===== src/rtl/dm_initiator.sv =====
// Memory-stage initiator: turns CPU load/store requests into word-wide req/ack
// bus transactions, with read-merge-write for sub-word stores and lane-extracted loads.
module dm_initiator #(
  parameter int TIMEOUT = 255
) (
  input  logic        clk,
  input  logic        reset,
  input  logic        cpu_req,
  input  logic        cpu_we,
  input  logic [1:0]  cpu_size,
  input  logic        cpu_signed,
  input  logic [31:0] cpu_addr,
  input  logic [31:0] cpu_wdata,
  output logic [31:0] cpu_rdata,
  output logic        cpu_done,
  output logic        cpu_err,
  output logic        cpu_stall,
  output logic        mem_req,
  output logic        mem_we,
  output logic [31:0] mem_addr,
  output logic [31:0] mem_wdata,
  input  logic        mem_ack,
  input  logic [31:0] mem_rdata
);

  localparam logic [2:0] IDLE = 3'd0;
  localparam logic [2:0] RD   = 3'd1;
  localparam logic [2:0] MRG  = 3'd2;
  localparam logic [2:0] WR   = 3'd3;
  localparam logic [2:0] RESP = 3'd4;

  localparam logic [1:0] SZ_BYTE = 2'b00;
  localparam logic [1:0] SZ_HALF = 2'b01;
  localparam logic [1:0] SZ_WORD = 2'b10;

  localparam int CW = (TIMEOUT > 1) ? $clog2(TIMEOUT + 1) : 1;

  logic [2:0]    state_q, state_d;
  logic          we_q, we_d;
  logic [1:0]    size_q, size_d;
  logic          signed_q, signed_d;
  logic [1:0]    off_q, off_d;
  logic [15:0]   wdata_q, wdata_d;
  logic          mem_req_q, mem_req_d;
  logic          mem_we_q, mem_we_d;
  logic [31:0]   mem_addr_q, mem_addr_d;
  logic [31:0]   mem_wdata_q, mem_wdata_d;
  logic [31:0]   cpu_rdata_q, cpu_rdata_d;
  logic          cpu_err_q, cpu_err_d;
  logic [CW-1:0] cnt_q, cnt_d;

  logic          misaligned;
  logic          ack;
  logic [CW-1:0] cnt_inc;
  logic          timeout_hit;

  function automatic logic [31:0] extract(input logic [31:0] word, input logic [1:0] off,
                                          input logic [1:0] size, input logic sgn);
    logic [31:0] lane;
    lane = word >> {off, 3'b000};
    case (size)
      SZ_BYTE: extract = {{24{sgn & lane[7]}}, lane[7:0]};
      SZ_HALF: extract = {{16{sgn & lane[15]}}, lane[15:0]};
      default: extract = word;
    endcase
  endfunction

  function automatic logic [31:0] merge(input logic [31:0] word, input logic [1:0] off,
                                        input logic [1:0] size, input logic [15:0] data);
    logic [31:0] mask;
    logic [4:0]  sh;
    sh   = {off, 3'b000};
    mask = (size == SZ_BYTE) ? (32'h0000_00FF << sh) : (32'h0000_FFFF << sh);
    merge = (word & ~mask) | (({16'h0000, data} << sh) & mask);
  endfunction

  assign misaligned = (cpu_size == 2'b11)
                    | ((cpu_size == SZ_HALF) & cpu_addr[0])
                    | ((cpu_size == SZ_WORD) & (|cpu_addr[1:0]));

  // An ack is only meaningful while a transaction is actually on the bus.
  assign ack         = mem_req_q & mem_ack;
  assign cnt_inc     = cnt_q + 1'b1;
  assign timeout_hit = (TIMEOUT != 0) && (cnt_inc == CW'(TIMEOUT));

  always_comb begin
    // NOTE: every _d starts as its _q so no path through the case leaves a signal unassigned (no latches).
    state_d     = state_q;
    we_d        = we_q;
    size_d      = size_q;
    signed_d    = signed_q;
    off_d       = off_q;
    wdata_d     = wdata_q;
    mem_req_d   = mem_req_q;
    mem_we_d    = mem_we_q;
    mem_addr_d  = mem_addr_q;
    mem_wdata_d = mem_wdata_q;
    cpu_rdata_d = cpu_rdata_q;
    cpu_err_d   = cpu_err_q;
    cnt_d       = cnt_q;

    case (state_q)
      IDLE: begin
        if (cpu_req) begin
          we_d        = cpu_we;
          size_d      = cpu_size;
          signed_d    = cpu_signed;
          off_d       = cpu_addr[1:0];
          wdata_d     = cpu_wdata[15:0];
          cpu_rdata_d = '0;
          cpu_err_d   = 1'b0;
          if (misaligned) begin
            cpu_err_d = 1'b1;
            state_d   = RESP;
          end else begin
            mem_addr_d = {cpu_addr[31:2], 2'b00};
            mem_req_d  = 1'b1;
            cnt_d      = '0;
            if (cpu_we && (cpu_size == SZ_WORD)) begin
              mem_we_d    = 1'b1;
              mem_wdata_d = cpu_wdata;
              state_d     = WR;
            end else begin
              mem_we_d = 1'b0;
              state_d  = RD;
            end
          end
        end
      end
      RD: begin
        if (ack) begin
          mem_req_d = 1'b0;
          if (we_q) begin
            mem_wdata_d = merge(mem_rdata, off_q, size_q, wdata_q);
            state_d     = MRG;
          end else begin
            cpu_rdata_d = extract(mem_rdata, off_q, size_q, signed_q);
            state_d     = RESP;
          end
        end else if (timeout_hit) begin
          mem_req_d = 1'b0;
          cpu_err_d = 1'b1;
          state_d   = RESP;
        end else begin
          cnt_d = cnt_inc;
        end
      end
      MRG: begin
        mem_req_d = 1'b1;
        mem_we_d  = 1'b1;
        cnt_d     = '0;
        state_d   = WR;
      end
      WR: begin
        if (ack || timeout_hit) begin
          mem_req_d = 1'b0;
          mem_we_d  = 1'b0;
          cpu_err_d = ~ack;
          state_d   = RESP;
        end else begin
          cnt_d = cnt_inc;
        end
      end
      RESP:    state_d = IDLE;
      default: state_d = IDLE;
    endcase
  end

  always_ff @(posedge clk or negedge reset) begin
    if (!reset) begin
      state_q     <= IDLE;
      we_q        <= 1'b0;
      size_q      <= '0;
      signed_q    <= 1'b0;
      off_q       <= '0;
      wdata_q     <= '0;
      mem_req_q   <= 1'b0;
      mem_we_q    <= 1'b0;
      mem_addr_q  <= '0;
      mem_wdata_q <= '0;
      cpu_rdata_q <= '0;
      cpu_err_q   <= 1'b0;
      cnt_q       <= '0;
    end else begin
      // NOTE: non-blocking assignments so every flop updates from pre-edge values.
      state_q     <= state_d;
      we_q        <= we_d;
      size_q      <= size_d;
      signed_q    <= signed_d;
      off_q       <= off_d;
      wdata_q     <= wdata_d;
      mem_req_q   <= mem_req_d;
      mem_we_q    <= mem_we_d;
      mem_addr_q  <= mem_addr_d;
      mem_wdata_q <= mem_wdata_d;
      cpu_rdata_q <= cpu_rdata_d;
      cpu_err_q   <= cpu_err_d;
      cnt_q       <= cnt_d;
    end
  end

  assign cpu_done  = (state_q == RESP);
  assign cpu_err   = cpu_err_q;
  assign cpu_rdata = cpu_rdata_q;
  assign cpu_stall = cpu_req & ~cpu_done;
  assign mem_req   = mem_req_q;
  assign mem_we    = mem_we_q;
  assign mem_addr  = mem_addr_q;
  assign mem_wdata = mem_wdata_q;

endmodule


===== config.mk =====
export PLATFORM = asap7
export DESIGN_NAME = dm_initiator
export DESIGN_NICKNAME = d
export VERILOG_FILES = /design/src/rtl/dm_initiator.sv
export SDC_FILE = /design/constraint.sdc
export NUM_CORES = 1
export LEC_CHECK = 0
export BUFFER_PORTS_ARGS = -buffer_cell BUFx2_ASAP7_75t_R
export CORE_MARGIN = 2
export CORE_UTILIZATION = 34
export CORNER = BC
export DETAILED_ROUTE_END_ITERATION = 10
export PLACE_DENSITY = 0.57
export REMOVE_ABC_BUFFERS = 1
export SYNTH_ARGS = -nofsm -noshare
export SYNTH_HDL_FRONTEND = slang
export SYNTH_SLANG_ARGS = --single-unit
export TNS_END_PERCENT = 50

===== constraint.sdc =====
# times in ps, capacitances in fF
create_clock -name clk -period 241 [get_ports clk]
set_input_delay 12.05 -clock clk [delete_from_list [all_inputs] [get_ports clk]]
set_output_delay 12.05 -clock clk [all_outputs]
set_load 1 [all_outputs]

==> impl_metrics.py, run 1 <==
metrics = {
    "routing": {
        "wl_m2_um": 1440,
        "routed-via-count": 10700,
        "m4_wirelength_um": 363,
        "detail_route.drc_violations": 0,
        "detail_route.wl_per_cell_um": 2.25,
        "post_drt_via_cell_ratio": 6.49,
        "drt_first_iter_violations": 208,
        "detailedRoute.firstPassIterationCount": 4,
        "route.m3.wl_um": 1780,
        "final_antenna_net_count": 0,
        "drt-total-wl_um": 3720,
        "routed.top_layer": "M5",
    },
    "worst_setup_path": {
        "timing.critical_path.from_type": "register",
        "cp.arrival_ps": 297,
        "path_class": "register to register",
        "critical_path_peak_fanout": 32,
        "setup.worst_path.end_class": "register",
        "critical_path.startpoint": "state_q[2]",
        "timing.rr.start": "state_q[2]",
        "cp_data_required_time_ps": 300,
    },
    "global_route": {
        "grt_overflow_total": 0,
        "grt_pass1_wl_um": 5480,
        "vias_in_the_first_global_route": 9405,
        "grt_util_all_layers_pct": 8.69,
        "maximum_number_of_pins_on_one_net_before_global_route_repair": 43,
    },
    "logic_synthesis": {
        "synth_fa_ha_area_share_pct": 0,
        "post_synth_instance_area_um2": 114,
        "synth_top_cells_by_area": "DFFASRHQNx1_ASAP7_75t_R (43%), AO21x1_ASAP7_75t_R (11%), NOR2x1_ASAP7_75t_R (5.3%)",
        "synth_comb_area_leader": "compound AO/OA/AOI/OAI gates",
        "syn-mean-instance-area_um2": 0.135,
        "syn_inst": 841,
        "yosysUniqueCellTypes": 36,
        "synth_area_leader": "DFFASRHQNx1_ASAP7_75t_R",
        "synth_sequential_area_ratio_pct": 43.3,
        "yosys_warning_total": 1,
        "synth-simple-area-share_pct": 19.0,
        "yosys.area_share.xor_xnor_pct": 0,
        "ys_ff_latch": 130,
        "complex_gate_fraction_of_the_synthesized_area_pct": 28.7,
        "yosys.area.top_type_share_pct": 43.3,
    },
    "power": {
        "p_comb_share_pct": 58.3,
        "power.internal_mw": 3.73,
        "power.leakage_nw": 86.6,
        "peakVddDrop_mv": 11.2,
        "switchingPower_mw": 2.30,
        "switching_share_pct": 38.1,
        "power.share.sequential_pct": 27.2,
        "clock_power_share_pct": 14.5,
        "power.density_cell_area_nw_per_um2": 36100,
        "totalPowerFinal_mw": 6.03,
    },
    "worst_hold_path": {
        "hold_path_startpoint": "cpu_addr[1]",
        "worstHoldPathType": "input pin to register",
    },
    "timing": {
        "drv_slew": 0,
        "worst_hold_slack_ps": 2.94,
        "final_report_hold_violation_count": 0,
        "fmax_mhz": 4200,
        "max_slew.worst_pin.slew_ps": 158,
        "relSlewSlack_pct": 50.7,
        "min_period_ps": 238,
        "final.period_utilization_pct": 98.8,
        "unrepaired_setup_endpoints_after_global_routing": "yes",
        "fin_tns_setup_ps": 0,
        "skew_ps": 3.59,
        "finalSetupViolations": 0,
    },
    "cts": {
        "cts-buffers-inserted": 17,
        "maximum_number_of_buffers_from_clock_root_to_sink": 2,
        "worst_setup_hold_path_clk_slew_ps": 11,
        "tritoncts_num_sinks": 130,
        "clk_latency_ps": 63,
        "htree_num_levels": 4,
        "cts_tree": "done",
        "clk_root_buffer_cell": "BUFx4_ASAP7_75t_R",
    },
    "die": {
        "fp.dieH_um": 22.3,
        "rows": 67,
        "start_util_pct": 34.5,
        "die_area_um2": 497,
        "top_level_ports": 205,
        "dieWidth_um": 22.3,
        "design.core.area_um2": 330,
    },
    "final_layout": {
        "fraction_of_layout_cells_with_a_size_suffix_above_1_pct": 51.4,
        "layout-area-overhead-vs-synth_pct": 46.8,
        "fin_nets": 1611,
        "num_antenna_cells": 0,
        "final_cell_count_no_fill": 1654,
    },
    "job": {
        "maxCapViolations": 0,
    },
    "outcome": {
        "status": "finished, final reports clean",
    },
    "placement": {
        "gpl.final_weighted_congestion": 0.568,
        "dp.cells": 1286,
        "buffer_ports.inserted": 202,
        "hpwl_um": 2600,
    },
}
## placed cells by master (no fill, tap or decap), types with 4 or more instances in the layout
| cell | n |
|---|---|
| AO32x1_ASAP7_75t_R | 8 |
| OA31x2_ASAP7_75t_R | 8 |
| DFFASRHQNx1_ASAP7_75t_R | 130 |
| INVx4_ASAP7_75t_R | 5 |
| TIEHIx1_ASAP7_75t_R | 130 |
| AO21x1_ASAP7_75t_R | 137 |
| OA211x2_ASAP7_75t_R | 17 |
| AND4x1_ASAP7_75t_R | 8 |
| BUFx2_ASAP7_75t_R | 536 |
| BUFx3_ASAP7_75t_R | 32 |
| OR4x1_ASAP7_75t_R | 9 |
| BUFx10_ASAP7_75t_R | 16 |
| BUFx8_ASAP7_75t_R | 4 |
| AO211x2_ASAP7_75t_R | 8 |
| AND3x1_ASAP7_75t_R | 6 |
| AOI21x1_ASAP7_75t_R | 12 |
| INVx1_ASAP7_75t_R | 117 |
| AO222x2_ASAP7_75t_R | 16 |
| NOR2x1_ASAP7_75t_R | 69 |
| AND2x2_ASAP7_75t_R | 68 |
| BUFx6f_ASAP7_75t_R | 11 |
| OR3x1_ASAP7_75t_R | 24 |
| OAI22x1_ASAP7_75t_R | 9 |
| OA21x2_ASAP7_75t_R | 47 |
| OAI21x1_ASAP7_75t_R | 6 |
| AO22x1_ASAP7_75t_R | 17 |
| NAND2x1_ASAP7_75t_R | 46 |
## registers in the layout, indices dropped and copies added, names as in the netlist
signal	count
cnt_q	8
off_q	2
mem_addr	30
wdata_q	16
mem_req	1
signed_q	1
cpu_rdata	32
size_q	2
mem_we	1
we_q	1
cpu_err	1
mem_wdata	32
state_q	3
## what timing repair did
action | in CTS | in global routing
resized for setup | 0 | 2
endpoints found under the hold margin | 160 | 64
setup buffers | 0 | 4
endpoints found under the setup margin | 0 | 17
hold buffers | 265 | 67
## through the flow
| stage | instance area, µm² | setup slack (ps) | util, % |
|---|---|---|---|
| after floorplan | 115 | -129 | - |
| after global placement | 137 | 19.9 | 41.6 |
| after detailed placement | 137 | 16.5 | 41.6 |
| after CTS | 162 | 4.33 | 49.0 |
| after global routing | 167 | -0.189 | 50.6 |
| final | 167 | 2.98 | 50.6 |
## power by group through the flow
stage	combinational, mW	clock (mW)	sequential, mW
after floorplan	2.17	0	1.65
after global placement	3.04	0	1.61
after detailed placement	3.05	0	1.61
after CTS	3.48	0.884	1.64
after global routing	3.69	0.911	1.66
final	3.52	0.874	1.64
## synth_stat cells
cell and number:
AO22x1_ASAP7_75t_R 17, OA21x2_ASAP7_75t_R 47, AOI21x1_ASAP7_75t_R 12, AND4x1_ASAP7_75t_R 8, AND5x1_ASAP7_75t_R 1, AO32x1_ASAP7_75t_R 8
AND3x1_ASAP7_75t_R 6, BUFx4f_ASAP7_75t_R 1, AND2x2_ASAP7_75t_R 68, OR3x1_ASAP7_75t_R 24, NOR2x2_ASAP7_75t_R 1, TIEHIx1_ASAP7_75t_R 1
TIELOx1_ASAP7_75t_R 1, AO21x1_ASAP7_75t_R 137, NOR3x1_ASAP7_75t_R 1, NOR2x1_ASAP7_75t_R 69, BUFx3_ASAP7_75t_R 6, DFFASRHQNx1_ASAP7_75t_R 130
AO211x2_ASAP7_75t_R 8, OA31x2_ASAP7_75t_R 8, INVx1_ASAP7_75t_R 117, BUFx6f_ASAP7_75t_R 6, AO31x2_ASAP7_75t_R 2, OA211x2_ASAP7_75t_R 17
AO221x1_ASAP7_75t_R 2, NAND2x1_ASAP7_75t_R 46, OR5x1_ASAP7_75t_R 3, AOI211x1_ASAP7_75t_R 1, AO222x2_ASAP7_75t_R 16, OR4x1_ASAP7_75t_R 9
OAI22x1_ASAP7_75t_R 9, NAND3x1_ASAP7_75t_R 2, INVx4_ASAP7_75t_R 1, OR2x2_ASAP7_75t_R 2, OAI21x1_ASAP7_75t_R 6, BUFx2_ASAP7_75t_R 48
## worst max-delay path, cell delays in order, from the launching register on
cell and delay (ps):
DFFASRHQNx1_ASAP7_75t_R 53, NAND2x1_ASAP7_75t_R 19, BUFx3_ASAP7_75t_R 18, NOR2x2_ASAP7_75t_R 10, BUFx3_ASAP7_75t_R 25, OA211x2_ASAP7_75t_R 52, OA31x2_ASAP7_75t_R 18, BUFx2_ASAP7_75t_R 13
## cell families after synthesis
group,count (synthesis)
other,2
flip-flops,130
AND/OR/NAND/NOR,240
buffers and inverters,179
AO/OA/AOI/OAI,290
## final cells by class
type / instances / area [µm²]
Tie cell: 132 / 5.77
Clock inverter: 7 / 0.569
Fill cell: 1802 / 163
Tap cell: 134 / 3.91
Inverter: 118 / 5.21
Clock buffer: 25 / 4.52
Multi-Input combinational cell: 530 / 54.3
Sequential cell: 130 / 49.3
Timing Repair Buffer: 578 / 43.6
## worst paths after layout
check                                end  slack (ps)  depth (start not counted)
setup / recovery           mem_wdata[17]           3                          7
hold / removal                  off_q[1]           3                          5
setup reg to reg           mem_wdata[17]           3                          7
hold reg to reg                 cnt_q[3]          46                          1
max in group asynchronous   mem_addr[20]         168                          5
min in group asynchronous  mem_wdata[14]           5                          5
## per-layer routing
metal  track usage [%]  vias up
M1                   -     4052
M2                20.1     5836
M3                17.0      704
M4                2.81      143
M5                2.44        0
M6                   0        0
M7                   0        -
(Power assumes the default switching activity.)
==> run 2, diff against run 1 <==
--- a/config.mk
+++ b/config.mk
@@ -9,6 +9,7 @@
 export CORE_MARGIN = 2
 export CORE_UTILIZATION = 34
 export CORNER = BC
+export CTS_BUF_LIST = BUFx8_ASAP7_75t_R
 export DETAILED_ROUTE_END_ITERATION = 10
 export PLACE_DENSITY = 0.57
 export REMOVE_ABC_BUFFERS = 1
==> impl_metrics.py, run 2 (synthesis gave the netlist of run 1 again) <==
metrics = {
    "timing": {
        "relSlewSlack_pct": 66.3,
        "drv_slew": 0,
        "finalSetupViolations": 0,
        "worst_slack_ps": 8.11,
        "final_report_hold_violation_count": 0,
        "unrepaired_setup_endpoints_after_global_routing": "no",
        "final.period_utilization_pct": 96.6,
        "skew_ps": 3.53,
        "max_slew.worst_pin.slew_ps": 108,
        "min_period_ps": 233,
        "worst_hold_slack_ps": 2.96,
        "fmax_mhz": 4290,
    },
    "die": {
        "die_area_um2": 497,
        "fp.dieH_um": 22.3,
        "dieWidth_um": 22.3,
        "rows": 67,
        "start_util_pct": 34.5,
        "design.core.area_um2": 330,
        "top_level_ports": 205,
    },
    "placement": {
        "buffer_ports.inserted": 202,
        "pre_cts_slack_ps": 16.5,
        "gpl.final_weighted_congestion": 0.568,
        "post_dp_cell_area_um2": 137,
        "hpwl_um": 2600,
        "dp.cells": 1286,
    },
    "routing": {
        "final_antenna_net_count": 0,
        "detailedRoute.firstPassIterationCount": 4,
        "detail_route.wl_per_cell_um": 2.35,
        "detail_route.drc_violations": 0,
        "m4_wirelength_um": 348,
        "wl_m2_um": 1420,
        "post_drt_via_cell_ratio": 6.60,
        "routed-via-count": 10000,
        "drt_first_iter_violations": 196,
        "route.m3.wl_um": 1670,
        "drt-total-wl_um": 3570,
    },
    "cts": {
        "worst_setup_hold_path_clk_slew_ps": 12,
        "cts_tree": "done",
        "postCtsSetupRepairBufs": 0,
        "clk_root_buffer_cell": "BUFx8_ASAP7_75t_R",
        "tritoncts_num_sinks": 130,
        "post_cts.resized_instances": 0,
        "clk_latency_ps": 49,
        "htree_num_levels": 4,
        "cts-buffers-inserted": 17,
        "maximum_number_of_buffers_from_clock_root_to_sink": 2,
    },
    "final_layout": {
        "postLayoutCoreUtil_pct": 47.5,
        "layout-area-overhead-vs-synth_pct": 37.7,
        "most_frequent_cells_in_the_layout": "BUFx2_ASAP7_75t_R (406), AO21x1_ASAP7_75t_R (137), DFFASRHQNx1_ASAP7_75t_R (130), TIEHIx1_ASAP7_75t_R (130), INVx1_ASAP7_75t_R (120)",
        "layout.cells.most_common": "BUFx2_ASAP7_75t_R",
        "final_cell_count_no_fill": 1523,
        "num_antenna_cells": 0,
        "layout.filler_cells": 1819,
        "fin_nets": 1480,
        "fraction_of_layout_cells_with_a_size_suffix_above_1_pct": 46.6,
        "postLayoutCellArea_um2": 157,
    },
    "worst_setup_path": {
        "cp.buffers_inverters": 1,
        "critPathTopFamily": "compound AO/OA/AOI/OAI gates",
        "timing.critical_path.from_type": "register",
        "path_class": "register to register",
        "cp.arrival_ps": 267,
        "setup.worst_path.end_class": "register",
        "critical-path-max-stage-delay_ps": 60,
        "critical_path_cell_sequence": "NAND3x1 > NOR2x1 > AO221x2 > BUFx6f > NAND2x1 > OA31x2",
        "cp_data_required_time_ps": 275,
        "critical_path_peak_fanout": 17,
        "cp_slowest_cell": "DFFASRHQNx1_ASAP7_75t_R",
    },
    "worst_hold_path": {
        "worstHoldPathType": "input pin to register",
    },
    "job": {
        "maxCapViolations": 0,
    },
    "global_route": {
        "vias_in_the_first_global_route": 9102,
        "grt_overflow_total": 0,
        "maximum_number_of_pins_on_one_net_before_global_route_repair": 43,
        "grt_util_all_layers_pct": 8.54,
        "grt_pass1_wl_um": 5370,
    },
    "power": {
        "power.density_cell_area_nw_per_um2": 35700,
        "peakVddDrop_mv": 10.3,
        "power.leakage_nw": 79.1,
    },
    "outcome": {
        "status": "finished, final reports clean",
    },
}
## run 2: cell types whose count changed in the layout (fill, tap and decap cells not counted), sizes merged
cell  change
BUF     -135
INV       +4
## run 2: worst reg2reg max path, stage delays in order, from the launching register on
cell and delay [ps]:
DFFASRHQNx1_ASAP7_75t_R 60, NAND3x1_ASAP7_75t_R 32, NOR2x1_ASAP7_75t_R 19, AO221x2_ASAP7_75t_R 40, BUFx6f_ASAP7_75t_R 33, NAND2x1_ASAP7_75t_R 14
OA31x2_ASAP7_75t_R 22
## run 2: final cells by class
class | count | area (µm²) | area share [%]
flip-flops and latches | 130 | 49.3 | 31.4
multi-input cells | 530 | 54.3 | 34.7
inverters | 118 | 5.21 | 3.32
clock buffers | 21 | 3.67 | 2.34
repair buffers | 447 | 33.9 | 21.6
clock inverters | 11 | 0.758 | 0.483
well taps | 134 | 3.91 | 2.49
tie cells | 132 | 5.77 | 3.68
## run 2: repair_timing
item                                   CTS  global route
setup endpoints to repair                0             0
endpoints found under the hold margin  133             1
hold buffers                           204             1
## run 2: routing by layer
metal	up-vias	part of all wire, %	global-route usage (%)
M7	-	0	0
M1	3790	-	-
M5	0	3.7	2.45
M4	139	9.7	2.92
M3	649	47	16.5
M6	0	0	0
M2	5468	40	19.9
## run 2: worst paths after layout
| kind | start | to | slack [ps] | cells past startpoint |
|---|---|---|---|---|
| worst min-delay path | cpu_wdata[11] | wdata_q[11] | 3 | 4 |
| worst max-delay path | state_q[0] | mem_wdata[20] | 8 | 6 |
| worst max register to register | state_q[0] | mem_wdata[20] | 8 | 6 |
| worst min register to register | cnt_q[3] | cnt_q[3] | 46 | 1 |
| max in group asynchronous | reset | wdata_q[15] | 161 | 5 |
| min in group asynchronous | reset | mem_addr[23] | 8 | 4 |
## run 2: metrics by stage
step / power, mW / TNS (ps)
final: 5.61 / 0
after global routing: 5.83 / 0
after CTS: 5.63 / 0
after detailed placement: 4.66 / 0
after global placement: 4.65 / 0
after floorplan: 3.82 / -8663
## run 2: where the power goes
part	total, mW	switching, mW	leakage (nW)	internal [mW]
combinational	3.27	1.57	60.7	1.70
sequential	1.59	0.297	14.7	1.30
clock	0.744	0.333	3.69	0.411
==> run 3, diff against run 2 <==
--- a/config.mk
+++ b/config.mk
@@ -11,8 +11,9 @@
 export CORNER = BC
 export CTS_BUF_LIST = BUFx8_ASAP7_75t_R
 export DETAILED_ROUTE_END_ITERATION = 10
-export PLACE_DENSITY = 0.57
+export PLACE_DENSITY = 0.59
 export REMOVE_ABC_BUFFERS = 1
+export SLEW_MARGIN = 10
 export SYNTH_ARGS = -nofsm -noshare
 export SYNTH_HDL_FRONTEND = slang
 export SYNTH_SLANG_ARGS = --single-unit
==> constraint.sdc (replaced) <==
# times in ps, capacitances in fF
create_clock -name clk -period 200 [get_ports clk]
set_input_delay 10 -clock clk [delete_from_list [all_inputs] [get_ports clk]]
set_output_delay 10 -clock clk [all_outputs]
set_load 1 [all_outputs]
==> impl_metrics.py, run 3 (synthesis gave the netlist of run 1 again) <==
metrics = {
    "global_route": {
        "maximum_number_of_pins_on_one_net_before_global_route_repair": 35,
        "grt_overflow_total": 0,
        "grt_util_all_layers_pct": 8.63,
        "grt_pass1_wl_um": 5460,
        "vias_in_the_first_global_route": 9589,
    },
    "final_layout": {
        "fraction_of_layout_cells_with_a_size_suffix_above_1_pct": 49.9,
        "multi_input_comb_area_um2": 55.3,
        "final-seq-area_um2": 49.3,
        "layout-area-overhead-vs-synth_pct": 44.6,
        "final_cell_count_no_fill": 1588,
        "layout.cells.most_common": "BUFx2_ASAP7_75t_R",
        "most_frequent_cells_in_the_layout": "BUFx2_ASAP7_75t_R (425), AO21x1_ASAP7_75t_R (136), DFFASRHQNx1_ASAP7_75t_R (130), TIEHIx1_ASAP7_75t_R (130), INVx1_ASAP7_75t_R (117)",
        "postLayoutCoreUtil_pct": 49.9,
        "postLayoutCellArea_um2": 165,
        "num_antenna_cells": 0,
        "fin_nets": 1545,
        "layout.filler_cells": 1742,
    },
    "worst_setup_path": {
        "path_class": "register to register",
        "critical_path_peak_fanout": 12,
        "endpoint": "mem_wdata[12]",
        "reg2reg_slack_ps": -14,
        "timing.critical_path.from_type": "register",
        "setup.worst_path.end_class": "register",
        "reg2reg_depth": 7,
        "cp.arrival_ps": 248,
        "critical_path.startpoint": "state_q[1]",
        "r2r-end": "mem_wdata[12]",
        "timing.rr.start": "state_q[1]",
        "cp_data_required_time_ps": 235,
    },
    "placement": {
        "post_dp_cell_area_um2": 141,
        "dp.cells": 1319,
        "pre_cts_slack_ps": -11.6,
        "gpl.final_weighted_congestion": 0.554,
        "hpwl_um": 2660,
        "buffer_ports.inserted": 202,
    },
    "routing": {
        "detail_route.wl_per_cell_um": 2.31,
        "routed-via-count": 10500,
        "detail_route.drc_violations": 0,
        "route.m3.wl_um": 1780,
        "m4_wirelength_um": 354,
        "final_antenna_net_count": 0,
        "drt-total-wl_um": 3670,
        "post_drt_via_cell_ratio": 6.61,
        "wl_m2_um": 1400,
        "detailedRoute.firstPassIterationCount": 4,
        "drt_first_iter_violations": 197,
    },
    "timing": {
        "worst_slack_ps": -13.7,
        "final.period_utilization_pct": 107,
        "final_report_hold_violation_count": 0,
        "finalSetupViolations": 51,
        "skew_ps": 4.39,
        "drv_slew": 0,
        "min_period_ps": 214,
        "unrepaired_setup_endpoints_after_global_routing": "yes",
        "max_slew.worst_pin.slew_ps": 85.1,
        "relSlewSlack_pct": 73.4,
        "fmax_mhz": 4680,
    },
    "job": {
        "maxCapViolations": 0,
    },
    "power": {
        "power.density_cell_area_nw_per_um2": 42200,
        "peakVddDrop_mv": 11.5,
        "power.leakage_nw": 88.8,
    },
    "cts": {
        "clk_root_buffer_cell": "BUFx8_ASAP7_75t_R",
        "maximum_number_of_buffers_from_clock_root_to_sink": 2,
        "clk_latency_ps": 50,
        "worst_setup_hold_path_clk_slew_ps": 15,
        "cts-buffers-inserted": 17,
        "htree_num_levels": 4,
        "cts_tree": "done",
        "tritoncts_num_sinks": 130,
    },
    "die": {
        "dieWidth_um": 22.3,
        "top_level_ports": 205,
        "fp.dieH_um": 22.3,
        "rows": 67,
        "start_util_pct": 34.5,
        "design.core.area_um2": 330,
        "die_area_um2": 497,
    },
    "outcome": {
        "status": "complete, but fails checks",
        "violations": "setup timing",
    },
    "worst_hold_path": {
        "worstHoldPathType": "input pin to register",
    },
}
## run 3: changes by cell type in the layout (fill, tap and decap cells not counted), moves of 4 or more
cell | previous run | this run
BUFx4f_ASAP7_75t_R | 0 | 5
BUFx6f_ASAP7_75t_R | 12 | 19
BUFx2_ASAP7_75t_R | 406 | 425
NAND2x2_ASAP7_75t_R | 0 | 8
BUFx3_ASAP7_75t_R | 29 | 56
INVx5_ASAP7_75t_R | 0 | 6
NAND2x1_ASAP7_75t_R | 46 | 38
AND2x4_ASAP7_75t_R | 0 | 4
BUFx12f_ASAP7_75t_R | 0 | 6
## run 3: cell type report
class                           count  area share [%]
Clock buffer                       18            1.91
Clock inverter                     14           0.770
Tie cell                          132            3.51
Multi-Input combinational cell    531            33.6
Sequential cell                   130            29.9
Timing Repair Buffer              511            24.8
Inverter                          118            3.16
Tap cell                          134            2.37
## run 3: through the flow
| step | power [mW] | TNS [ps] | hold WS [ps] |
|---|---|---|---|
| global route | 7.20 | -637 | 0.284 |
| floorplan | 4.60 | -12642 | -6.90 |
| finish | 6.95 | -427 | 2.69 |
| detailed placement | 5.77 | -342 | 19.5 |
| global placement | 5.75 | -234 | 19.8 |
| CTS | 6.86 | -117 | 0.110 |
## run 3: how the worst min path moves through the flow
stage,from,end,slack [ps],depth (start not counted)
final,cpu_wdata[7],mem_wdata[7],3,5
after global routing,mem_rdata[3],cpu_rdata[3],0.3,4
after CTS,mem_rdata[3],cpu_rdata[3],0.1,4
after detailed placement,reset,mem_addr[9],19,1
after global placement,reset,mem_addr[9],20,1
after floorplan,reset,cnt_q[0],-7,0
## run 3: worst max-delay path: stages (launching register included)
cell                     delay (ps)
DFFASRHQNx1_ASAP7_75t_R          56
NAND2x1_ASAP7_75t_R              12
OR5x1_ASAP7_75t_R                33
AO221x2_ASAP7_75t_R              29
BUFx6f_ASAP7_75t_R               17
BUFx12f_ASAP7_75t_R              19
NAND2x1_ASAP7_75t_R               8
OA21x2_ASAP7_75t_R               17
## run 3: repair_timing
item	4_1_cts	5_1_grt
setup buffers	6	2
endpoints found under the hold margin	126	0
cloned	3	2
hold buffers	224	0
pin swaps	5	15
endpoints found under the setup margin	72	104
resized for setup	16	28
## run 3: per-layer routing
layer,part of all wire (%),vias up,GRT usage (%)
M1,-,3921,-
M2,38,5804,19.5
M3,48,637,17.3
M4,9.6,129,2.69
M5,3.7,0,2.42
M6,0,0,0
M7,0,-,0
## run 3: power by group
group / total [mW] / internal (mW) / switching [mW]
registers: 1.91 / 1.56 / 0.351
logic: 4.14 / 2.18 / 1.96
clock network: 0.899 / 0.450 / 0.449
